This run uses the IHP SG13G2 PDK with a modified .lib file. The gates' delay, capacitance and power values were changed, so the results differ from those of the original IHP SG13G2. The other PDK files (.lef, .gds, wire RC) are unchanged.

$ cat src/rtl/keyboard_io_port.sv
// PS/2 keyboard input port on the OTTER IOBUS: filters the PS/2 clock, receives
// 11-bit frames, buffers scan-code bytes in a small FIFO and raises a level interrupt.
module keyboard_io_port #(
  parameter logic [31:0] BASE_AD     = 32'h11000100,
  parameter int unsigned DEPTH       = 4,
  parameter int unsigned FILTER_LEN  = 8,
  parameter int unsigned TIMEOUT_CYC = 50000
) (
  input  logic        CLK,
  input  logic        RST_N,
  input  logic        PS2_CLK,
  input  logic        PS2_DATA,
  input  logic [31:0] IOBUS_ADDR,
  input  logic [31:0] IOBUS_OUT,
  input  logic        IOBUS_WR,
  output logic [31:0] IOBUS_IN,
  output logic        INTR
);

  localparam int unsigned AW = (DEPTH > 1) ? $clog2(DEPTH) : 1;
  localparam int unsigned CW = AW + 1;
  localparam int unsigned FW = $clog2(FILTER_LEN + 1);
  localparam int unsigned TW = $clog2(TIMEOUT_CYC + 1);
  localparam logic [31:0] CTRL_AD = BASE_AD + 32'd4;

  typedef enum logic [1:0] {StIdle, StData, StParity, StStop} rx_state_e;

  // Synchronizer and filter state
  logic [1:0]    clk_sync_q, data_sync_q;
  logic          filt_q, filt_d;
  logic [FW-1:0] flt_cnt_q, flt_cnt_d;
  logic          clk_s, data_s, fall;

  // Receiver state
  rx_state_e     state_q, state_d;
  logic [7:0]    shift_q, shift_d;
  logic [2:0]    bitcnt_q, bitcnt_d;
  logic          par_q, par_d;
  logic [TW-1:0] to_cnt_q, to_cnt_d;
  logic          push_q, push_d;
  logic [7:0]    push_byte_q, push_byte_d;
  logic          perr_set;

  // FIFO and register state
  logic [7:0]    mem_q [DEPTH];
  logic [7:0]    mem_d [DEPTH];
  logic [AW-1:0] wr_ptr_q, wr_ptr_d, rd_ptr_q, rd_ptr_d;
  logic [CW-1:0] count_q, count_d;
  logic          ie_q, ie_d, perr_q, perr_d, ovf_q, ovf_d, intr_q, intr_d;
  logic          pop, full, push_ok, ovf_set, ctrl_wr;
  logic [31:0]   count_ext;
  logic [2:0]    cnt3;
  logic          unused_bits;

  assign clk_s  = clk_sync_q[1];
  assign data_s = data_sync_q[1];

  // Two-flop synchronizers; idle PS/2 lines are high so reset to 1
  always_ff @(posedge CLK or negedge RST_N) begin
    if (!RST_N) begin
      clk_sync_q  <= 2'b11;
      data_sync_q <= 2'b11;
    end else begin
      clk_sync_q  <= {clk_sync_q[0], PS2_CLK};
      data_sync_q <= {data_sync_q[0], PS2_DATA};
    end
  end

  // Glitch filter: flip the filtered level after FILTER_LEN consecutive differing samples
  always_comb begin
    filt_d    = filt_q;
    flt_cnt_d = '0;
    fall      = 1'b0;
    if (clk_s != filt_q) begin
      if (flt_cnt_q == FW'(FILTER_LEN - 1)) begin
        filt_d = clk_s;
        fall   = ~clk_s;
      end else begin
        flt_cnt_d = flt_cnt_q + FW'(1);
      end
    end
  end

  // Receiver next-state: start, 8 data bits LSB first, odd parity, stop; plus timeout
  always_comb begin
    state_d     = state_q;
    shift_d     = shift_q;
    bitcnt_d    = bitcnt_q;
    par_d       = par_q;
    push_d      = 1'b0;
    push_byte_d = push_byte_q;
    perr_set    = 1'b0;
    to_cnt_d    = (state_q == StIdle || fall) ? '0 : to_cnt_q + TW'(1);
    unique case (state_q)
      StIdle: begin
        if (fall && !data_s) begin
          state_d  = StData;
          bitcnt_d = '0;
          shift_d  = '0;
        end
      end
      StData: begin
        if (fall) begin
          shift_d  = {data_s, shift_q[7:1]};
          bitcnt_d = bitcnt_q + 3'd1;
          if (bitcnt_q == 3'd7) state_d = StParity;
        end
      end
      StParity: begin
        if (fall) begin
          par_d   = data_s;
          state_d = StStop;
        end
      end
      StStop: begin
        if (fall) begin
          if (data_s && (^{shift_q, par_q})) begin
            push_d      = 1'b1;
            push_byte_d = shift_q;
          end else begin
            perr_set = 1'b1;
          end
          state_d = StIdle;
        end
      end
      default: state_d = StIdle;
    endcase
    // Abandon a stalled partial frame silently
    if (state_q != StIdle && !fall && to_cnt_q == TW'(TIMEOUT_CYC - 1)) begin
      state_d  = StIdle;
      to_cnt_d = '0;
    end
  end

  // FIFO, flag and interrupt next-state
  always_comb begin
    ctrl_wr  = IOBUS_WR && (IOBUS_ADDR == CTRL_AD);
    pop      = IOBUS_WR && (IOBUS_ADDR == BASE_AD) && (count_q != '0);
    full     = (count_q == CW'(DEPTH));
    push_ok  = push_q && (!full || pop);
    ovf_set  = push_q && full && !pop;
    mem_d    = mem_q;
    wr_ptr_d = wr_ptr_q;
    rd_ptr_d = rd_ptr_q;
    count_d  = count_q;
    if (push_ok) begin
      mem_d[wr_ptr_q] = push_byte_q;
      wr_ptr_d        = wr_ptr_q + AW'(1);
    end
    if (pop) rd_ptr_d = rd_ptr_q + AW'(1);
    case ({push_ok, pop})
      2'b10:   count_d = count_q + CW'(1);
      2'b01:   count_d = count_q - CW'(1);
      default: count_d = count_q;
    endcase
    ie_d   = ctrl_wr ? IOBUS_OUT[0] : ie_q;
    // Set takes priority over a same-cycle clear
    perr_d = perr_set | (perr_q & ~(ctrl_wr & IOBUS_OUT[1]));
    ovf_d  = ovf_set | (ovf_q & ~(ctrl_wr & IOBUS_OUT[2]));
    intr_d = ie_d & (count_d != '0);
  end

  // All sequential state
  always_ff @(posedge CLK or negedge RST_N) begin
    if (!RST_N) begin
      filt_q      <= 1'b1;
      flt_cnt_q   <= '0;
      state_q     <= StIdle;
      shift_q     <= '0;
      bitcnt_q    <= '0;
      par_q       <= 1'b0;
      to_cnt_q    <= '0;
      push_q      <= 1'b0;
      push_byte_q <= '0;
      for (int i = 0; i < DEPTH; i++) mem_q[i] <= '0;
      wr_ptr_q    <= '0;
      rd_ptr_q    <= '0;
      count_q     <= '0;
      ie_q        <= 1'b0;
      perr_q      <= 1'b0;
      ovf_q       <= 1'b0;
      intr_q      <= 1'b0;
    end else begin
      filt_q      <= filt_d;
      flt_cnt_q   <= flt_cnt_d;
      state_q     <= state_d;
      shift_q     <= shift_d;
      bitcnt_q    <= bitcnt_d;
      par_q       <= par_d;
      to_cnt_q    <= to_cnt_d;
      push_q      <= push_d;
      push_byte_q <= push_byte_d;
      mem_q       <= mem_d;
      wr_ptr_q    <= wr_ptr_d;
      rd_ptr_q    <= rd_ptr_d;
      count_q     <= count_d;
      ie_q        <= ie_d;
      perr_q      <= perr_d;
      ovf_q       <= ovf_d;
      intr_q      <= intr_d;
    end
  end

  assign count_ext   = 32'(count_q);
  assign cnt3        = count_ext[2:0];
  assign unused_bits = ^{IOBUS_OUT[31:3], count_ext[31:3]};

  // Read mux; empty FIFO reads as all zeros
  always_comb begin
    IOBUS_IN = '0;
    if (IOBUS_ADDR == BASE_AD) begin
      if (count_q != '0) IOBUS_IN = {23'b0, 1'b1, mem_q[rd_ptr_q]};
    end else if (IOBUS_ADDR == CTRL_AD) begin
      IOBUS_IN = {21'b0, cnt3, 5'b0, ovf_q, perr_q, ie_q};
    end
  end

  assign INTR = intr_q;

endmodule
$ cat config.mk
export PLATFORM = ihp-sg13g2
export DESIGN_NAME = keyboard_io_port
export DESIGN_NICKNAME = d
export VERILOG_FILES = /design/src/rtl/keyboard_io_port.sv
export SDC_FILE = /design/constraint.sdc
export NUM_CORES = 1
export LEC_CHECK = 0
export BUFFER_PORTS_ARGS = -buffer_cell sg13g2_buf_2
export CORE_UTILIZATION = 59
export CTS_CLUSTER_SIZE = 4
export DETAILED_ROUTE_END_ITERATION = 8
export GPL_ROUTABILITY_DRIVEN = 0
export LIB_FILES = /design/modified/sg13g2_stdcell_typ_1p20V_25C.lib
export PLACE_DENSITY = 0.87
export SLEW_MARGIN = 20
export SYNTH_ARGS = -nofsm -noshare
export SYNTH_HDL_FRONTEND = slang
export SYNTH_SLANG_ARGS = --single-unit
$ cat constraint.sdc
create_clock -name CLK -period 2.96 [get_ports CLK]
set_input_delay 0.444 -clock CLK [delete_from_list [all_inputs] [get_ports CLK]]
set_output_delay 0.444 -clock CLK [all_outputs]
set_load 0.01 [all_outputs]
$ cat ihp-sg13g2_excerpts/config.mk
# Some lines of ihp-sg13g2/config.mk
# A value set with ?= is a default, which the design's own settings replace.
export DONT_USE_CELLS += \
sg13g2_lgcp_1 \
sg13g2_sighold \
sg13g2_slgcp_1 \
sg13g2_dfrbp_2
export MIN_ROUTING_LAYER    ?= Metal2
export MAX_ROUTING_LAYER    ?= Metal5
$ cat ihp-sg13g2_excerpts/tech.lef
# Some lines of ihp-sg13g2/lef/sg13g2_tech.lef
LAYER Metal1
  TYPE ROUTING ;
  DIRECTION HORIZONTAL ;
  PITCH 0.42 ;
  WIDTH 0.16 ;
END Metal1
LAYER Metal2
  TYPE ROUTING ;
  DIRECTION VERTICAL ;
  PITCH 0.48 ;
  WIDTH 0.20 ;
END Metal2
LAYER Metal3
  TYPE ROUTING ;
  DIRECTION HORIZONTAL ;
  PITCH 0.42 ;
  WIDTH 0.20 ;
END Metal3
LAYER Metal4
  TYPE ROUTING ;
  DIRECTION VERTICAL ;
  PITCH 0.48 ;
  WIDTH 0.20 ;
END Metal4
LAYER Metal5
  TYPE ROUTING ;
  DIRECTION HORIZONTAL ;
  PITCH 0.42 ;
  WIDTH 0.20 ;
END Metal5
# Some lines of ihp-sg13g2/lef/sg13g2_stdcell.lef
SITE CoreSite
  CLASS CORE ;
  SIZE 0.48 BY 3.78 ;
END CoreSite
$ cat ihp-sg13g2_excerpts/setRC.tcl
# Some lines of ihp-sg13g2/setRC.tcl
# kohm/um and pF/um, for estimates until the routed wires are extracted.
set_layer_rc -layer Metal2 -resistance 2.53519E-03 -capacitance 1.69121E-04
set_layer_rc -layer Metal3 -resistance 1.54329E-03 -capacitance 1.82832E-04
set_layer_rc -layer Metal4 -resistance 6.31424E-04 -capacitance 1.66454E-04
set_layer_rc -layer Metal5 -resistance 6.84051E-04 -capacitance 8.57431E-05
set_wire_rc -signal -resistance 2.07259E-03 -capacitance 1.73072E-04
set_wire_rc -clock -resistance 2.48603E-03 -capacitance 1.44812E-04
$ cat ihp-sg13g2_excerpts/modified/cells.lib
/* modified .lib (not the original values) */
/* An excerpt, not the whole library; the values are the modified ones that the flow read. Cells:
   for some kinds of gate, the type with the most total area after synthesis of run 1. It also
   covers part of the worst setup path after synthesis of run 1. Delay tables are given for some
   arcs of that path, cut to the rows and columns near its slews and loads. Of an arc's conditions,
   only those that set its delay on the path are kept. The other tables are samples, cut to their
   first index points. Everything else is left out. */
/* /design/modified/sg13g2_stdcell_typ_1p20V_25C.lib (modified) */
library (sg13g2_stdcell_typ_1p20V_25C) {
  delay_model : table_lookup;
  capacitive_load_unit (1,pf);
  leakage_power_unit : "1pW";
  time_unit : "1ns";
  voltage_unit : "1V";
  nom_voltage : 1.2;
  power_lut_template (POWER_7x7ds1) {
    variable_1 : input_transition_time;
    variable_2 : total_output_net_capacitance;
  }
  lu_table_template (TIMING_DELAY_7x7ds1) {
    variable_1 : input_net_transition;
    variable_2 : total_output_net_capacitance;
  }
  power_lut_template (passive_POWER_7x1ds1) {
    variable_1 : input_transition_time;
  }
  cell (sg13g2_a22oi_1) {
    area : 10.8486;
    cell_leakage_power : 80.5417;
    pin (Y) {
      direction : "output";
      function : "!((A1*A2)+(B1*B2))";
      timing () {
        related_pin : "B1";
        timing_sense : negative_unate;
        timing_type : combinational;
        when : "(A1 * !A2)";
        cell_fall (TIMING_DELAY_7x7ds1) {
          index_1 ("0.0966, 0.174, 0.3294");
          index_2 ("0.001, 0.0234, 0.039");
          values ( \
            "0.0540113, 0.140913, 0.194584", \
            "0.0670222, 0.167125, 0.223302", \
            "0.084621, 0.210077, 0.273175" \
          );
        }
      }
    }
    pin (A1) {
      direction : "input";
      capacitance : 0.00251392;
      rise_capacitance : 0.00249526;
      fall_capacitance : 0.00253259;
    }
    pin (A2) {
      direction : "input";
      capacitance : 0.00250751;
      rise_capacitance : 0.00254912;
      fall_capacitance : 0.00246591;
    }
    pin (B1) {
      direction : "input";
      capacitance : 0.00246067;
      rise_capacitance : 0.00257179;
      fall_capacitance : 0.00234957;
    }
    pin (B2) {
      direction : "input";
      capacitance : 0.00244247;
      rise_capacitance : 0.00249382;
      fall_capacitance : 0.00239112;
    }
  }
  cell (sg13g2_and2_1) {
    area : 9.072;
    cell_leakage_power : 86.6943;
    pin (X) {
      direction : "output";
      function : "(A*B)";
      timing () {
        related_pin : "A";
        timing_sense : positive_unate;
        timing_type : combinational;
        cell_rise (TIMING_DELAY_7x7ds1) {
          index_1 ("0.0966, 0.174");
          index_2 ("0.001, 0.0234, 0.039");
          values ( \
            "0.0827292, 0.141326, 0.177972", \
            "0.100473, 0.159764, 0.1966" \
          );
        }
      }
    }
    pin (A) {
      direction : "input";
      capacitance : 0.00211032;
      rise_capacitance : 0.00211183;
      fall_capacitance : 0.00210881;
    }
    pin (B) {
      direction : "input";
      capacitance : 0.00210498;
      rise_capacitance : 0.00214928;
      fall_capacitance : 0.00206067;
    }
  }
  cell (sg13g2_buf_1) {
    area : 7.2576;
    cell_leakage_power : 93.7694;
    pin (X) {
      direction : "output";
      function : "A";
      timing () {
        related_pin : "A";
        timing_sense : positive_unate;
        timing_type : combinational;
        cell_rise (TIMING_DELAY_7x7ds1) {
          index_1 ("0.0186, 0.0966");
          index_2 ("0.001, 0.0234, 0.039");
          values ( \
            "0.053677, 0.12454, 0.171602", \
            "0.0896122, 0.161166, 0.208305" \
          );
        }
      }
    }
    pin (A) {
      direction : "input";
      capacitance : 0.00162964;
      rise_capacitance : 0.00165077;
      fall_capacitance : 0.00160852;
    }
  }
  cell (sg13g2_dfrbpq_1) {
    area : 48.9888;
    cell_leakage_power : 331.835;
    pin (Q) {
      direction : "output";
      function : "IQ";
      timing () {
        related_pin : "CLK";
        timing_sense : non_unate;
        timing_type : rising_edge;
        cell_rise (TIMING_DELAY_7x7ds1) {
          index_1 ("0.0186, 0.0966");
          index_2 ("0.001, 0.0234, 0.039");
          values ( \
            "0.104729, 0.148443, 0.177464", \
            "0.129902, 0.174, 0.2031" \
          );
        }
      }
    }
    pin (CLK) {
      direction : "input";
      capacitance : 0.00196647;
      rise_capacitance : 0.00210824;
      fall_capacitance : 0.00180108;
      internal_power () {
        rise_power (passive_POWER_7x1ds1) {
          index_1 ("0.0186, 0.0966, 0.174");
          values ( \
            "0.0146922, 0.0141785, 0.0142136" \
          );
        }
      }
    }
    pin (D) {
      direction : "input";
      capacitance : 0.00100793;
      rise_capacitance : 0.00100077;
      fall_capacitance : 0.0010151;
    }
    pin (RESET_B) {
      direction : "input";
      capacitance : 0.00361153;
      rise_capacitance : 0.00361858;
      fall_capacitance : 0.00360565;
    }
    ff (IQ,IQN) {
      clear : "RESET_B'";
      clocked_on : "CLK";
      next_state : "D";
    }
  }
  cell (sg13g2_inv_1) {
    area : 5.4432;
    cell_leakage_power : 30.2415;
    pin (Y) {
      direction : "output";
      function : "!(A)";
      timing () {
        related_pin : "A";
        timing_sense : negative_unate;
        timing_type : combinational;
        cell_rise (TIMING_DELAY_7x7ds1) {
          index_1 ("0.0186, 0.0966");
          index_2 ("0.001, 0.0234");
          values ( \
            "0.0259115, 0.10697", \
            "0.0501901, 0.160498" \
          );
        }
      }
    }
    pin (A) {
      direction : "input";
      capacitance : 0.00212191;
      rise_capacitance : 0.00216021;
      fall_capacitance : 0.00208363;
    }
  }
  cell (sg13g2_mux2_1) {
    area : 18.144;
    cell_leakage_power : 123.169;
    pin (X) {
      direction : "output";
      function : "(!S*A0)+(S*A1)";
      timing () {
        related_pin : "A0";
        timing_sense : positive_unate;
        timing_type : combinational;
        cell_rise (TIMING_DELAY_7x7ds1) {
          index_1 ("0.0186, 0.0966, 0.174");
          index_2 ("0.001, 0.0234, 0.039");
          values ( \
            "0.0800954, 0.151691, 0.196694", \
            "0.1161, 0.188033, 0.233133", \
            "0.1406, 0.213439, 0.258684" \
          );
        }
      }
      internal_power () {
        related_pin : "S";
        rise_power (POWER_7x7ds1) {
          index_1 ("0.0186, 0.0966");
          index_2 ("0.001, 0.0234");
          values ( \
            "0.0157936, 0.0164558", \
            "0.0156346, 0.0162633" \
          );
        }
      }
    }
    pin (A0) {
      direction : "input";
      capacitance : 0.00225225;
      rise_capacitance : 0.00228664;
      fall_capacitance : 0.00221784;
    }
    pin (A1) {
      direction : "input";
      capacitance : 0.00233653;
      rise_capacitance : 0.00237079;
      fall_capacitance : 0.00230228;
    }
    pin (S) {
      direction : "input";
      capacitance : 0.00409075;
      rise_capacitance : 0.00412824;
      fall_capacitance : 0.00405326;
    }
  }
  cell (sg13g2_nand2_1) {
    area : 7.2576;
    cell_leakage_power : 45.4975;
    pin (Y) {
      direction : "output";
      function : "!(A*B)";
    }
    pin (A) {
      direction : "input";
      capacitance : 0.00271277;
      rise_capacitance : 0.00275198;
      fall_capacitance : 0.00267357;
    }
    pin (B) {
      direction : "input";
      capacitance : 0.00279943;
      rise_capacitance : 0.00291027;
      fall_capacitance : 0.00268859;
    }
  }
  cell (sg13g2_nand4_1) {
    area : 10.8864;
    pin (Y) {
      direction : "output";
      function : "!(A*B*C*D)";
      timing () {
        related_pin : "D";
        timing_sense : negative_unate;
        timing_type : combinational;
        cell_fall (TIMING_DELAY_7x7ds1) {
          index_1 ("0.0186, 0.0966, 0.174");
          index_2 ("0.001, 0.0234, 0.039");
          values ( \
            "0.085445, 0.268717, 0.394942", \
            "0.112058, 0.298685, 0.425282", \
            "0.130295, 0.322839, 0.449991" \
          );
        }
      }
    }
    pin (A) {
      direction : "input";
      capacitance : 0.00269877;
      rise_capacitance : 0.00272832;
      fall_capacitance : 0.00266921;
    }
    pin (B) {
      direction : "input";
      capacitance : 0.00282972;
      rise_capacitance : 0.00292056;
      fall_capacitance : 0.00273887;
    }
    pin (C) {
      direction : "input";
      capacitance : 0.00284733;
      rise_capacitance : 0.00295011;
      fall_capacitance : 0.00274454;
    }
    pin (D) {
      direction : "input";
      capacitance : 0.00281938;
      rise_capacitance : 0.00293399;
      fall_capacitance : 0.00270477;
    }
  }
  cell (sg13g2_nor2_1) {
    area : 7.2576;
    cell_leakage_power : 43.9495;
    pin (Y) {
      direction : "output";
      function : "!(A+B)";
    }
    pin (A) {
      direction : "input";
      capacitance : 0.00279743;
      rise_capacitance : 0.00277121;
      fall_capacitance : 0.00282365;
    }
    pin (B) {
      direction : "input";
      capacitance : 0.00268554;
      rise_capacitance : 0.00275335;
      fall_capacitance : 0.00261771;
    }
  }
  cell (sg13g2_nor4_2) {
    area : 21.7728;
    pin (Y) {
      direction : "output";
      function : "!(A+B+C+D)";
      timing () {
        related_pin : "A";
        timing_sense : negative_unate;
        timing_type : combinational;
        cell_rise (TIMING_DELAY_7x7ds1) {
          index_1 ("0.0186, 0.0966");
          index_2 ("0.001, 0.0468");
          values ( \
            "0.143453, 0.498087", \
            "0.176291, 0.531635" \
          );
        }
      }
    }
    pin (A) {
      direction : "input";
      capacitance : 0.00529817;
      rise_capacitance : 0.00523696;
      fall_capacitance : 0.00535937;
    }
    pin (B) {
      direction : "input";
      capacitance : 0.00525979;
      rise_capacitance : 0.00524383;
      fall_capacitance : 0.00527574;
    }
    pin (C) {
      direction : "input";
      capacitance : 0.0052183;
      rise_capacitance : 0.00524414;
      fall_capacitance : 0.00519245;
    }
    pin (D) {
      direction : "input";
      capacitance : 0.00509125;
      rise_capacitance : 0.00526119;
      fall_capacitance : 0.00492132;
    }
  }
  cell (sg13g2_o21ai_1) {
    area : 9.072;
    cell_leakage_power : 87.3816;
    pin (Y) {
      direction : "output";
      function : "!((A1+A2)*B1)";
      timing () {
        related_pin : "A1";
        timing_sense : negative_unate;
        timing_type : combinational;
        cell_rise (TIMING_DELAY_7x7ds1) {
          index_1 ("0.0186, 0.0966, 0.174");
          index_2 ("0.001, 0.0234");
          values ( \
            "0.0768677, 0.257171", \
            "0.109651, 0.294437", \
            "0.130967, 0.32633" \
          );
        }
      }
    }
    pin (A1) {
      direction : "input";
      capacitance : 0.00249495;
      rise_capacitance : 0.00256349;
      fall_capacitance : 0.0024264;
    }
    pin (A2) {
      direction : "input";
      capacitance : 0.00247204;
      rise_capacitance : 0.00261038;
      fall_capacitance : 0.00233371;
    }
    pin (B1) {
      direction : "input";
      capacitance : 0.00237513;
      rise_capacitance : 0.00244172;
      fall_capacitance : 0.00230853;
    }
  }
  cell (sg13g2_or3_1) {
    area : 12.7008;
    cell_leakage_power : 73.1538;
    pin (X) {
      direction : "output";
      function : "(A+B+C)";
      timing () {
        related_pin : "A";
        timing_sense : positive_unate;
        timing_type : combinational;
        cell_rise (TIMING_DELAY_7x7ds1) {
          index_1 ("0.0186, 0.0966, 0.174");
          index_2 ("0.001, 0.0234, 0.039");
          values ( \
            "0.0735943, 0.150705, 0.200534", \
            "0.120204, 0.197764, 0.247548", \
            "0.151892, 0.230697, 0.280438" \
          );
        }
      }
    }
    pin (A) {
      direction : "input";
      capacitance : 0.00215321;
      rise_capacitance : 0.00216199;
      fall_capacitance : 0.00214444;
    }
    pin (B) {
      direction : "input";
      capacitance : 0.00209793;
      rise_capacitance : 0.00212844;
      fall_capacitance : 0.00206743;
    }
    pin (C) {
      direction : "input";
      capacitance : 0.00199456;
      rise_capacitance : 0.00207449;
      fall_capacitance : 0.00191463;
    }
  }
  cell (sg13g2_tielo) {
    area : 7.2576;
    cell_leakage_power : 23.1392;
    pin (L_LO) {
      direction : "output";
      function : "0";
    }
  }
  cell (sg13g2_xnor2_1) {
    area : 14.5152;
    cell_leakage_power : 81.8021;
    pin (Y) {
      direction : "output";
      function : "!(A^B)";
      timing () {
        related_pin : "A";
        timing_sense : non_unate;
        timing_type : combinational;
        cell_rise (TIMING_DELAY_7x7ds1) {
          index_1 ("0.0186, 0.0966");
          index_2 ("0.001, 0.0234");
          values ( \
            "0.0565719, 0.193872", \
            "0.0852153, 0.227326" \
          );
        }
      }
      internal_power () {
        related_pin : "B";
        rise_power (POWER_7x7ds1) {
          index_1 ("0.0186, 0.0966, 0.174");
          index_2 ("0.001, 0.0234, 0.039");
          values ( \
            "0.0102615, 0.0102189, 0.00998606", \
            "0.00982654, 0.0100299, 0.00998048", \
            "0.00983373, 0.0100479, 0.00997695" \
          );
        }
      }
    }
    pin (A) {
      direction : "input";
      capacitance : 0.00573423;
      rise_capacitance : 0.00576808;
      fall_capacitance : 0.00570037;
    }
    pin (B) {
      direction : "input";
      capacitance : 0.00519008;
      rise_capacitance : 0.0052118;
      fall_capacitance : 0.00516835;
    }
  }
}
Results with the modified .lib:
* Word-level counts from Yosys, hierarchy flattened *
Cells that the tools add are included.

storage, ports and cells
  flip-flop bits (word level) = 91
  output and inout bits = 33
  word-level logic and storage cells = 127

cells by class
  mux-type cells = 36
  reduce and logical (&&, ||, !) cells = 28
  eq/ne operators = 19
  bitwise operators = 12
  add/sub/neg operators = 7
  order comparisons = 3

operators by type and width
  operator                 count
  $eq A32 B29 Y1 const B   2
  $mux W8                  5
  $bwmux W32               1
  $mux W16                 2
  $mux W11                 2
  $add A16 B1 Y16 const B  1
  $bmux W8 S2              1
  $demux W8 S2             1
  $eq A16 B16 Y1 const B   1
  $pmux W8 S2              1
  $mux W2                  6
  $ne A3 B3 Y1 const B     4
  $pmux W3 S2              2
  $logic_and A1 B1 Y1      11
  $mux W1                  9
  $mux W9                  1
  $reduce_xor A9 Y1        1
  $mux W4                  2
  $pmux W2 S4              1
  $add A3 B1 Y3 const B    2
  $eq A2 B2 Y1 const B     3
  $eq A3 B3 Y1 const B     2
  $ge A3 B3 Y1 const B     2
  $mux W3                  2
  22 further kinds         40

* Longest topological paths before layout *
Gate-level depths: netlist of run 1.

  word-level depth = 9
  depth in mapped cells = 9
  mapped depth without buffers = 6

* Least setup slack after synthesis of run 1 *
Ideal clock, no wire load.

  path kind = input to output
  from = in IOBUS_ADDR[18]
  to = out IOBUS_IN[0]
  data required time = 2.516 ns
  buffers on the path = 1
  arrival time = 1.314 ns
  path slack = 1.202 ns
  stages on the path = 7
  path through = nor4_2 nand4_1 nor3_1 and2_1 buf_1 a22oi_1 inv_1

on the way
  cells in the longest elaborated chain, start to end = 3
  elaborated cells on any way between the ends = 4
  classes of those cells = eq/ne: 2; mux: 2

ends and longest elaborated chain
  item                line  source
  start: declaration  13    input logic [31:0] IOBUS_ADDR,
  $eq A32 B29 Y1      213   end else if (IOBUS_ADDR == CTRL_AD) begin
  $mux W11            213
  $mux W11 (*)        211   if (IOBUS_ADDR == BASE_AD) begin
  end: declaration    16    output logic [31:0] IOBUS_IN,

Mark *: on every way between the ends. The rest lies on a longest branch, timed or not.

* Worst setup path after layout of run 1 *
  from = in IOBUS_ADDR[21]
  to = out IOBUS_IN[0]

Same word-level chain as after synthesis.

* Use of the excerpt's cells after synthesis of run 1 *
cells by type
  cell type         count  area of all instances (µm²)
  dfrbpq_1          91     4458.0
  mux2_1            43     780.2
  xnor2_1           22     319.3
  buf_1             34     246.8
  nor2_1            33     239.5
  inv_1             30     163.3
  nor4_2            6      130.6
  a22oi_1           12     130.2
  nand2_1           17     123.4
  nand4_1           11     119.8
  and2_1            13     117.9
  o21ai_1           13     117.9
  or3_1             3      38.1
  tielo             1      7.3
  other types (18)  65     970.7
  all cells         394    7962.9

* Cell delays on the worst setup path before layout of run 1 *
Ideal clock, no wire load.

start of the path
  path kind = input to output
  input arrival = 0.4440 ns

arc by arc
  cell type  arc      transitions   input transition (ns)  fanout  load (pF)  cell delay (ns)
  nor4_2     A -> Y   fall -> rise  0.0000                 1       0.0029     0.1506
  nand4_1    D -> Y   rise -> fall  0.1124                 3       0.0102     0.1931
  nor3_1     A -> Y   fall -> rise  0.1607                 2       0.0043     0.1872
  and2_1     A -> X   rise -> rise  0.1436                 1       0.0016     0.0952
  buf_1      A -> X   rise -> rise  0.0217                 9       0.0205     0.1167
  a22oi_1    B1 -> Y  rise -> fall  0.0994                 1       0.0021     0.0587
  inv_1      A -> Y   fall -> rise  0.0397                 1       0.0100     0.0682

end of the path
  arrival time = 1.3138 ns
  data required time = 2.5160 ns
  path slack = 1.2022 ns

Results with the modified .lib:
==> summary.md, run 1 <==
| Metric | Value |
|---|---|
| Max FO, Critical Path | 6 |
| PortBufs | 51 |
| 1st-pass router iterations | 4 |
| DR WL/cell | 25.7 um |
| Die ar. | 22,900 um^2 |
| Mean Syn Cell Area | 20.2 um^2 |
| Max-fanout violation count | 1 |
| Fin cells | 475 |
| Crit start category | primary input |
| DRT iter0 DRCs | 225 |
| Core Box Area | 13,100 um^2 |
| Initial Util | 0.607 |
| Global route overflow | 0 |
| Setup ws final | 0.816 ns |
| Mean number of vias per cell | 6.15 |
| Post-DRT Antenna Nets | 0 |
| Seq/Total Area, Yosys | 0.560 |
| Placed Area | 8450 um^2 |
| Post-DP HPWL | 9400 um |
| Pre-CTS setup slack | 0.578 ns |
| Flop and latch count out of synthesis | 91 |
| Pwr Density | 339 nW/um^2 |
| Max-Cap Viols | 0 |
| Routed wire length | 12,200 um |
| Taps Inserted | 0 |
| CP Data Required Time | 2.52 ns |
| Drt drc | 0 |
| Final Max Tran Viols | 0 |
| Yosys cell types | 32 |
| Most frequent cell after synthesis | dfrbpq_1 |
| HP Class | reg -> reg |
| CP arrival | 1.70 ns |
| Setup-failing EPs final | 0 |
| Clock Sinks | 91 |
| Ant diodes | 0 |
| Worst-Margin Slew | 0.503 ns |
| Slew HR | 0.799 |
| Setup TNS | 0 ns |
| Layout cell share with drive strength beyond 1 | 0.162 |
| GRT Total Usage | 0.0775 |
| Synth cell count leaders | 91 x dfrbpq_1, 43 x mux2_1, 34 x buf_1 |
| Via count | 2,920 |
| Area Growth Syn to Fin | 11.3% |
| Syn Inst Count | 394 |
| Leakage | 155 nW |
| CTS resizes | 0 |
| Compound-Gate Fraction of Synth Area | 0.0430 |
| Simple-gate share of the synthesized area | 0.141 |
| Syn. warnings | 1 |
| CTS max path bufs | 2 |
| Worst-Skew Late Latency | 0.32 ns |
| Synth top area share | 0.560 |
| Post-synth top area cell | dfrbpq_1 |
| Failing checks | max-fanout violations |
| Largest net degree at the start of global routing | 17 |
| Die X | 151 um |
| Final Instance Area | 8870 um^2 |
| Placed cells | 453 |
| Post-synthesis mux area share | 0.136 |
| Fmax | 467 MHz |
| Status | finished, violations left |
| CTS hold repair buffers | 0 |
| Die height | 151 um |
| Setup Crit Path Kind | in -> out |
| Skew final | 0.00557 ns |
| Post-CTS Setup Inserts | 0 |
| First-pass GRT wire length | 19,900 um |
| Final Hold Viols | 0 |
| Root Driver | buf_4 |
| Worst Setup End Kind | output port |
| Clock-pin slew on the worst setup and hold paths | 0.03 ns |
| Number of global-route vias before repair | 3,062 |
| Period utilization | 0.724 |
| Post-synthesis xor/xnor area fraction | 0.0583 |
| I/O pin count | 102 |
| Unrepaired setup endpoints after global routing | false |
| Nets | 541 |
| Initial antenna violation count | 0 |
| Maximum vdd ir drop | 5190 uV |
| Cell Area, Synth | 7960 um^2 |
| Total CTS buffers | 17 |
| Synth area leaders | dfrbpq_1 56%, mux2_1 9.8%, xnor2_1 4.0%, mux4_1 3.8%, buf_1 3.1% |
| Main combinational cell family by area after synthesis | simple AND/OR/NAND/NOR gates |
| H-tree depth | 4 |
| Ys flop type | dfrbpq_1 |
| Post-layout minimum cycle time | 2.14 ns |
| CTS tree | done |
| FP Rows | 30 |
worst max-delay path, cell delays in order:
cell     delay (ns)
buf_2          0.07
nor4_2         0.19
nand4_1        0.25
nor3_1         0.22
and2_1         0.15
buf_1          0.17
a22oi_1        0.07
inv_1          0.04
buf_2          0.09
stage by stage:
stage	utilization	hold WS [ns]	total power (W)
final	0.676	0.129	0.00301
after global routing	0.676	0.136	0.00308
after CTS	0.676	0.130	0.00302
after detailed placement	0.644	0.124	0.00239
after global placement	0.644	0.122	0.00239
after floorplan	-	0.121	0.00235
cell type report:
type / instances / area [um^2]
clock buffer: 17 / 392
clock inverter: 5 / 27.2
fill: 572 / 4250
inverter: 30 / 163
multi-input combinational: 233 / 3020
sequential: 91 / 4460
tie: 21 / 152
timing repair buffer: 78 / 659
placed cells by master (no fill, tap or decap), types with 5 or more instances in the layout:
cell      Yosys  final
a22oi_1      12     12
and2_1       13     13
buf_1        34     27
buf_2         0     51
buf_8         0     16
dfrbpq_1     91     91
inv_1        30     35
mux2_1       43     43
mux4_1        8      8
nand2_1      17     17
nand3_1       8      8
nand4_1      11     11
nor2_1       33     33
nor3_1        6      6
nor4_1        5      5
nor4_2        6      6
o21ai_1      13     13
tielo         1     21
xnor2_1      22     22
xor2_1       10     10
registers in the layout, summed over array words and instances (netlist names):
register,flops
mem_q,32
to_cnt_q,16
push_byte_q,8
shift_q,8
flt_cnt_q,4
bitcnt_q,3
cnt3,3
clk_sync_q,2
data_sync_q,2
rd_ptr_q,2
state_q,2
wr_ptr_q,2
INTR,1
filt_q,1
ie_q,1
ovf_q,1
par_q,1
perr_q,1
push_q,1
logic make-up (layout without fill, tap and decap cells):
family	count (synthesis)	after routing
other cells	1	21
flops	91	91
simple gates	117	117
compound gates	33	33
mux	51	51
buf+inv	69	130
xor+xnor	32	32
per-layer routing:
layer / share of wire / global-route usage / routed length [um] / vias to the layer above
Metal1: - / - / - / 1553
Metal4: 0.019 / 0.000609 / 237 / 2
Metal2: 0.62 / 0.219 / 7510 / 1300
Metal3: 0.36 / 0.104 / 4420 / 65
Metal5: 0.00098 / 0 / 12 / -
final timing paths:
check                           slack (ns)                      end  depth (start not counted)                     from
worst max-delay path                  0.82              IOBUS_IN[0]                          9           IOBUS_ADDR[21]
worst min-delay path                  0.13  clk_sync_q[1]$_DFF_PN1_                          0  clk_sync_q[0]$_DFF_PN1_
worst max register to register        1.25     mem_q[8]$_DFFE_PN0P_                          7        cnt3[2]$_DFF_PN0_
worst min register to register        0.13  clk_sync_q[1]$_DFF_PN1_                          0  clk_sync_q[0]$_DFF_PN1_
max in group asynchronous             2.06    mem_q[24]$_DFFE_PN0P_                          4                    RST_N
min in group asynchronous             0.27   to_cnt_q[10]$_DFF_PN0_                          1                    RST_N
power by group:
part	internal, W	switching, W
clock network	0.000401	0.000236
logic	0.0000449	0.0000501
registers	0.00226	0.0000182
Note: power is estimated with default switching activity, not from simulation.
==> run 2: changes to the inputs <==
CORE_UTILIZATION = 55   (was 59)
PLACE_DENSITY = 0.82   (was 0.87)
clock period = 1.98 ns   (was 2.96 ns; I/O delays follow)
Results with the modified .lib:
==> summary.md, run 2 (synthesis results as in run 1) <==
| Metric | Value |
|---|---|
| 1st-pass router iterations | 4 |
| GRT Total Usage | 0.0714 |
| Post-DRT Antenna Nets | 0 |
| Max-fanout violation count | 1 |
| Max-Cap Viols | 0 |
| Final Max Tran Viols | 0 |
| I/O pin count | 102 |
| CTS tree | done |
| Die height | 155 um |
| Die X | 155 um |
| Pwr Density | 507 nW/um^2 |
| Clock Sinks | 91 |
| Worst Hold Launch | PS2_CLK |
| Final Instance Area | 8880 um^2 |
| Crit start category | primary input |
| Largest register FFs | 32 |
| Root Driver | buf_4 |
| Taps Inserted | 0 |
| Status | finished, violations left |
| Flop-to-flop setup slack | 0.56 ns |
| Leakage | 176 nW |
| Die ar. | 24,100 um^2 |
| Family with the most delay on the worst path | simple AND/OR/NAND/NOR gates |
| Skew final | 0.00416 ns |
| Final Hold Viols | 0 |
| Nets | 542 |
| HP Class | in -> reg |
| Min Hold Slack | 0.0767 ns |
| Drt drc | 0 |
| Routed wire length | 12,200 um |
| Slew HR | 0.855 |
| Mean number of vias per cell | 5.99 |
| Worst R2R Start | flt_cnt_q[0]$_DFF_PN0_ |
| Setup Crit Path Kind | in -> out |
| Biggest register | mem_q |
| Fmax | 570 MHz |
| PortBufs | 51 |
| Setup ws final | 0.226 ns |
| Hold path depth | 2 |
| DRT iter0 DRCs | 177 |
| Max FO, Critical Path | 6 |
| Worst Setup End Kind | output port |
| Largest net degree at the start of global routing | 17 |
| Worst-Skew Late Latency | 0.32 ns |
| Global route overflow | 0 |
| Worst-Margin Slew | 0.364 ns |
| Fill cells | 664 |
| Worst path cell trace | buf_2 > nor4_2 > nand4_1 > nor3_1 > and2_1 > buf_1 > and2_1 > buf_2 |
| CTS resizes | 0 |
| Worst r2r path cells | 6 |
| Clock-pin slew on the worst setup and hold paths | 0.03 ns |
| Unrepaired setup endpoints after global routing | false |
| Layout cell share with drive strength beyond 1 | 0.166 |
| Placed Area | 8460 um^2 |
| Commonest non-fill, non-tap cell in the layout | dfrbpq_1 |
| Area Growth Syn to Fin | 11.5% |
| First-pass GRT wire length | 19,700 um |
| Post-layout minimum cycle time | 1.75 ns |
| Initial Util | 0.566 |
| Setup TNS | 0 ns |
| Maximum vdd ir drop | 4250 uV |
| FP Rows | 31 |
| Most frequent cells in the layout | 91 x dfrbpq_1, 53 x buf_2, 43 x mux2_1, 35 x inv_1, 33 x nor2_1 |
| Via count | 2,851 |
| Largest stage delay on the critical path | 0.23 ns |
| H-tree depth | 4 |
| Core Box Area | 14,100 um^2 |
| Post-CTS Setup Inserts | 0 |
| Setup-failing EPs final | 0 |
| Pre-CTS setup slack | 0.171 ns |
| Registers with the most flip-flops | mem_q (32), to_cnt_q (16) |
| Number of global-route vias before repair | 3,050 |
| DR WL/cell | 25.7 um |
| Failing checks | max-fanout violations |
| CP arrival | 1.46 ns |
| Worst r2r dst | shift_q[4]$_DFFE_PN0P_ |
| CP bufs+invs | 3 |
| Period utilization | 0.886 |
| Initial antenna violation count | 0 |
| CP Data Required Time | 1.68 ns |
| Hold Crit Endpoint | clk_sync_q[0]$_DFF_PN1_ |
| CTS max path bufs | 2 |
| Ant diodes | 0 |
| Post-DP HPWL | 9390 um |
| Slowest stage cell on the critical path | nand4_1 |
| Total CTS buffers | 17 |
| CTS hold repair buffers | 0 |
run 2: cell count changes in the layout (fill, tap and decap cells not counted):
cell / previous run / this run
buf_1: 27 / 26
buf_2: 51 / 53
run 2: worst reg2reg max path, stage delays in order, from the launching register on:
cell and delay (ns):
dfrbpq_1 0.14, nand3_1 0.14, nor2_1 0.18, nand3b_1 0.28, nor2_1 0.39, a22oi_1 0.13, inv_1 0.07
run 2: power breakdown:
| part | internal [W] | switching [W] |
|---|---|---|
| clock | 0.000599 | 0.000357 |
| sequential | 0.00337 | 0.0000276 |
| combinational | 0.0000671 | 0.0000731 |
| total | 0.00404 | 0.000458 |
run 2: worst max path at each step:
| stage | depth (start not counted) | slack (ns) | startpoint | endpoint |
|---|---|---|---|---|
| final | 8 | 0.23 | IOBUS_ADDR[18] | IOBUS_IN[3] |
| after global routing | 8 | 0.08 | IOBUS_ADDR[21] | IOBUS_IN[3] |
| after CTS | 8 | 0.20 | IOBUS_ADDR[18] | IOBUS_IN[3] |
| after detailed placement | 8 | 0.17 | IOBUS_ADDR[18] | mem_q[0]$_DFFE_PN0P_ |
| after global placement | 8 | 0.19 | IOBUS_ADDR[18] | IOBUS_IN[3] |
| after floorplan | 8 | 0.48 | IOBUS_ADDR[18] | mem_q[0]$_DFFE_PN0P_ |
run 2: layout make-up:
cell class,instances,area [um^2],area share
inverter,30,163,0.0184
clock inverter,5,27.2,0.00307
timing repair buffer,79,670,0.0754
sequential,91,4460,0.502
multi-input combinational,233,3020,0.340
tie,21,152,0.0172
clock buffer,17,392,0.0441
run 2: metrics by stage:
stage | instances | utilization | power [W]
6_report | 476 | 0.631 | 0.00450
3_5_place_dp | 454 | 0.602 | 0.00357
4_1_cts | 476 | 0.631 | 0.00452
3_3_place_gp | 454 | 0.602 | 0.00357
2_1_floorplan | 414 | - | 0.00352
5_1_grt | 476 | 0.631 | 0.00461
run 2: metal layers:
metal	up-vias	global-route usage	wire (um)
Metal1	1547	-	-
Metal2	1263	0.201	7670
Metal3	41	0.0969	4400
Metal4	0	0	147
Metal5	-	0	0
==> run 3: changes to the inputs <==
CORE_UTILIZATION = 50   (was 55)
PLACE_DENSITY = 0.76   (was 0.82)
Results with the modified .lib:
==> summary.md, run 3 (synthesis results as in run 1) <==
| Metric | Value |
|---|---|
| Global route overflow | 0 |
| Nets | 543 |
| I/O pin count | 102 |
| Ant diodes | 0 |
| Number of global-route vias before repair | 2,982 |
| Drt drc | 0 |
| DR WL/cell | 25.6 um |
| CTS hold repair buffers | 0 |
| Post-layout minimum cycle time | 1.79 ns |
| Final Max Tran Viols | 0 |
| Worst path cell trace | buf_2 > nor4_2 > nand4_1 > nor3_1 > and2_1 > buf_1 > and2_1 > buf_2 |
| Setup TNS | 0 ns |
| Failing checks | max-fanout violations |
| 1st-pass router iterations | 4 |
| Sw Pwr | 0.000449 W |
| Post-DP HPWL | 9400 um |
| Layout cell share with drive strength beyond 1 | 0.161 |
| Final Hold Viols | 0 |
| Clock Sinks | 91 |
| Most frequent cells in the layout | 91 x dfrbpq_1, 51 x buf_2, 43 x mux2_1, 35 x inv_1, 33 x nor2_1 |
| Period utilization | 0.904 |
| Setup Crit Path Kind | in -> out |
| Flop-to-flop setup slack | 0.60 ns |
| Status | finished, violations left |
| Largest stage delay on the critical path | 0.24 ns |
| CTS resizes | 0 |
| Clock power frac | 0.211 |
| Worst-Skew Late Latency | 0.32 ns |
| HP Class | in -> reg |
| DRT iter0 DRCs | 154 |
| Worst-Margin Slew | 0.374 ns |
| Area Growth Syn to Fin | 11.5% |
| Total CTS buffers | 17 |
| Taps Inserted | 0 |
| Sequential Power Share | 0.758 |
| Max FO, Critical Path | 7 |
| Leakage | 218 nW |
| Root Driver | buf_4 |
| Slowest stage cell on the critical path | nand4_1 |
| Max-Cap Viols | 0 |
| First-pass GRT wire length | 19,700 um |
| Post-CTS Setup Inserts | 0 |
| H-tree depth | 4 |
| GRT Total Usage | 0.0663 |
| Skew final | 0.00715 ns |
| CP arrival | 1.49 ns |
| Core Box Area | 15,700 um^2 |
| Die height | 161 um |
| Power share of the combinational group | 0.032 |
| Via count | 2,888 |
| Initial Util | 0.508 |
| CTS tree | done |
| Max-fanout violation count | 1 |
| Maximum vdd ir drop | 4530 uV |
| Biggest register | mem_q |
| Worst Setup End Kind | output port |
| Registers with the most flip-flops | mem_q (32), to_cnt_q (16) |
| Largest net degree at the start of global routing | 17 |
| Mean number of vias per cell | 6.05 |
| Initial antenna violation count | 0 |
| Crit start category | primary input |
| CP Data Required Time | 1.68 ns |
| Slew HR | 0.851 |
| Die ar. | 26,000 um^2 |
| Die X | 161 um |
| FP Rows | 33 |
| Routed wire length | 12,200 um |
| Post-DRT Antenna Nets | 0 |
| Fmax | 559 MHz |
| Pint | 0.00404 W |
| Largest register FFs | 32 |
| Setup-failing EPs final | 0 |
| PortBufs | 51 |
| Unrepaired setup endpoints after global routing | false |
| Total chip power | 0.00449 W |
| Commonest non-fill, non-tap cell in the layout | dfrbpq_1 |
| Net Sw Frac | 0.0999 |
| Pwr Density | 505 nW/um^2 |
| Clock-pin slew on the worst setup and hold paths | 0.03 ns |
| CTS max path bufs | 2 |
[run 3: power groups by stage]
| stage | Combinational (W) | Sequential, W | Clock (W) |
|---|---|---|---|
| after floorplan | 0.0000879 | 0.00343 | 0 |
| after global placement | 0.000134 | 0.00343 | 0 |
| after detailed placement | 0.000140 | 0.00344 | 0 |
| after CTS | 0.000141 | 0.00340 | 0.000967 |
| after global routing | 0.000159 | 0.00340 | 0.00104 |
| final | 0.000141 | 0.00340 | 0.000946 |
[run 3: final cells by class]
class | instances | area [um^2]
Timing Repair Buffer | 80 | 673
Clock buffer | 17 | 392
Inverter | 30 | 163
Sequential cell | 91 | 4460
Fill cell | 792 | 6810
Clock inverter | 5 | 27.2
Multi-Input combinational cell | 233 | 3020
Tie cell | 21 | 152
[run 3: path summary, 6_finish.rpt]
check | from | end | cells past startpoint
setup / recovery | IOBUS_ADDR[19] | IOBUS_IN[5] | 8
hold / removal | PS2_CLK | clk_sync_q[0]$_DFF_PN1_ | 2
setup reg to reg | flt_cnt_q[0]$_DFF_PN0_ | push_byte_q[0]$_DFFE_PN0P_ | 6
hold reg to reg | clk_sync_q[0]$_DFF_PN1_ | clk_sync_q[1]$_DFF_PN1_ | 0
max in group asynchronous | RST_N | mem_q[13]$_DFFE_PN0P_ | 4
min in group asynchronous | RST_N | bitcnt_q[1]$_DFFE_PN0P_ | 1
[run 3: layer usage]
metal / wire [um] / vias up / part of all wire / GRT usage
Metal3: 4540 / 40 / 0.37 / 0.0889
Metal5: 0 / - / 0 / 0
Metal4: 156 / 0 / 0.013 / 0
Metal2: 7500 / 1296 / 0.61 / 0.188
Metal1: - / 1552 / - / -
[run 3: per-stage QoR]
step	utilization	hold WS (ns)	setup WS, ns	instances	cell area, um^2
6_report	0.566	0.0796	0.190	477	8880
5_1_grt	0.566	0.0495	0.0845	477	8880
4_1_cts	0.566	0.0645	0.172	477	8880
3_5_place_dp	0.539	0.121	0.119	455	8460
3_3_place_gp	0.539	0.122	0.199	455	8460
2_1_floorplan	-	0.121	0.484	414	8110
[run 3: worst max-delay path: cells and delay by family]
kind | cells | cell delay (ns)
buffers and inverters | 3 | 0.28
and+or+nand+nor | 5 | 0.92
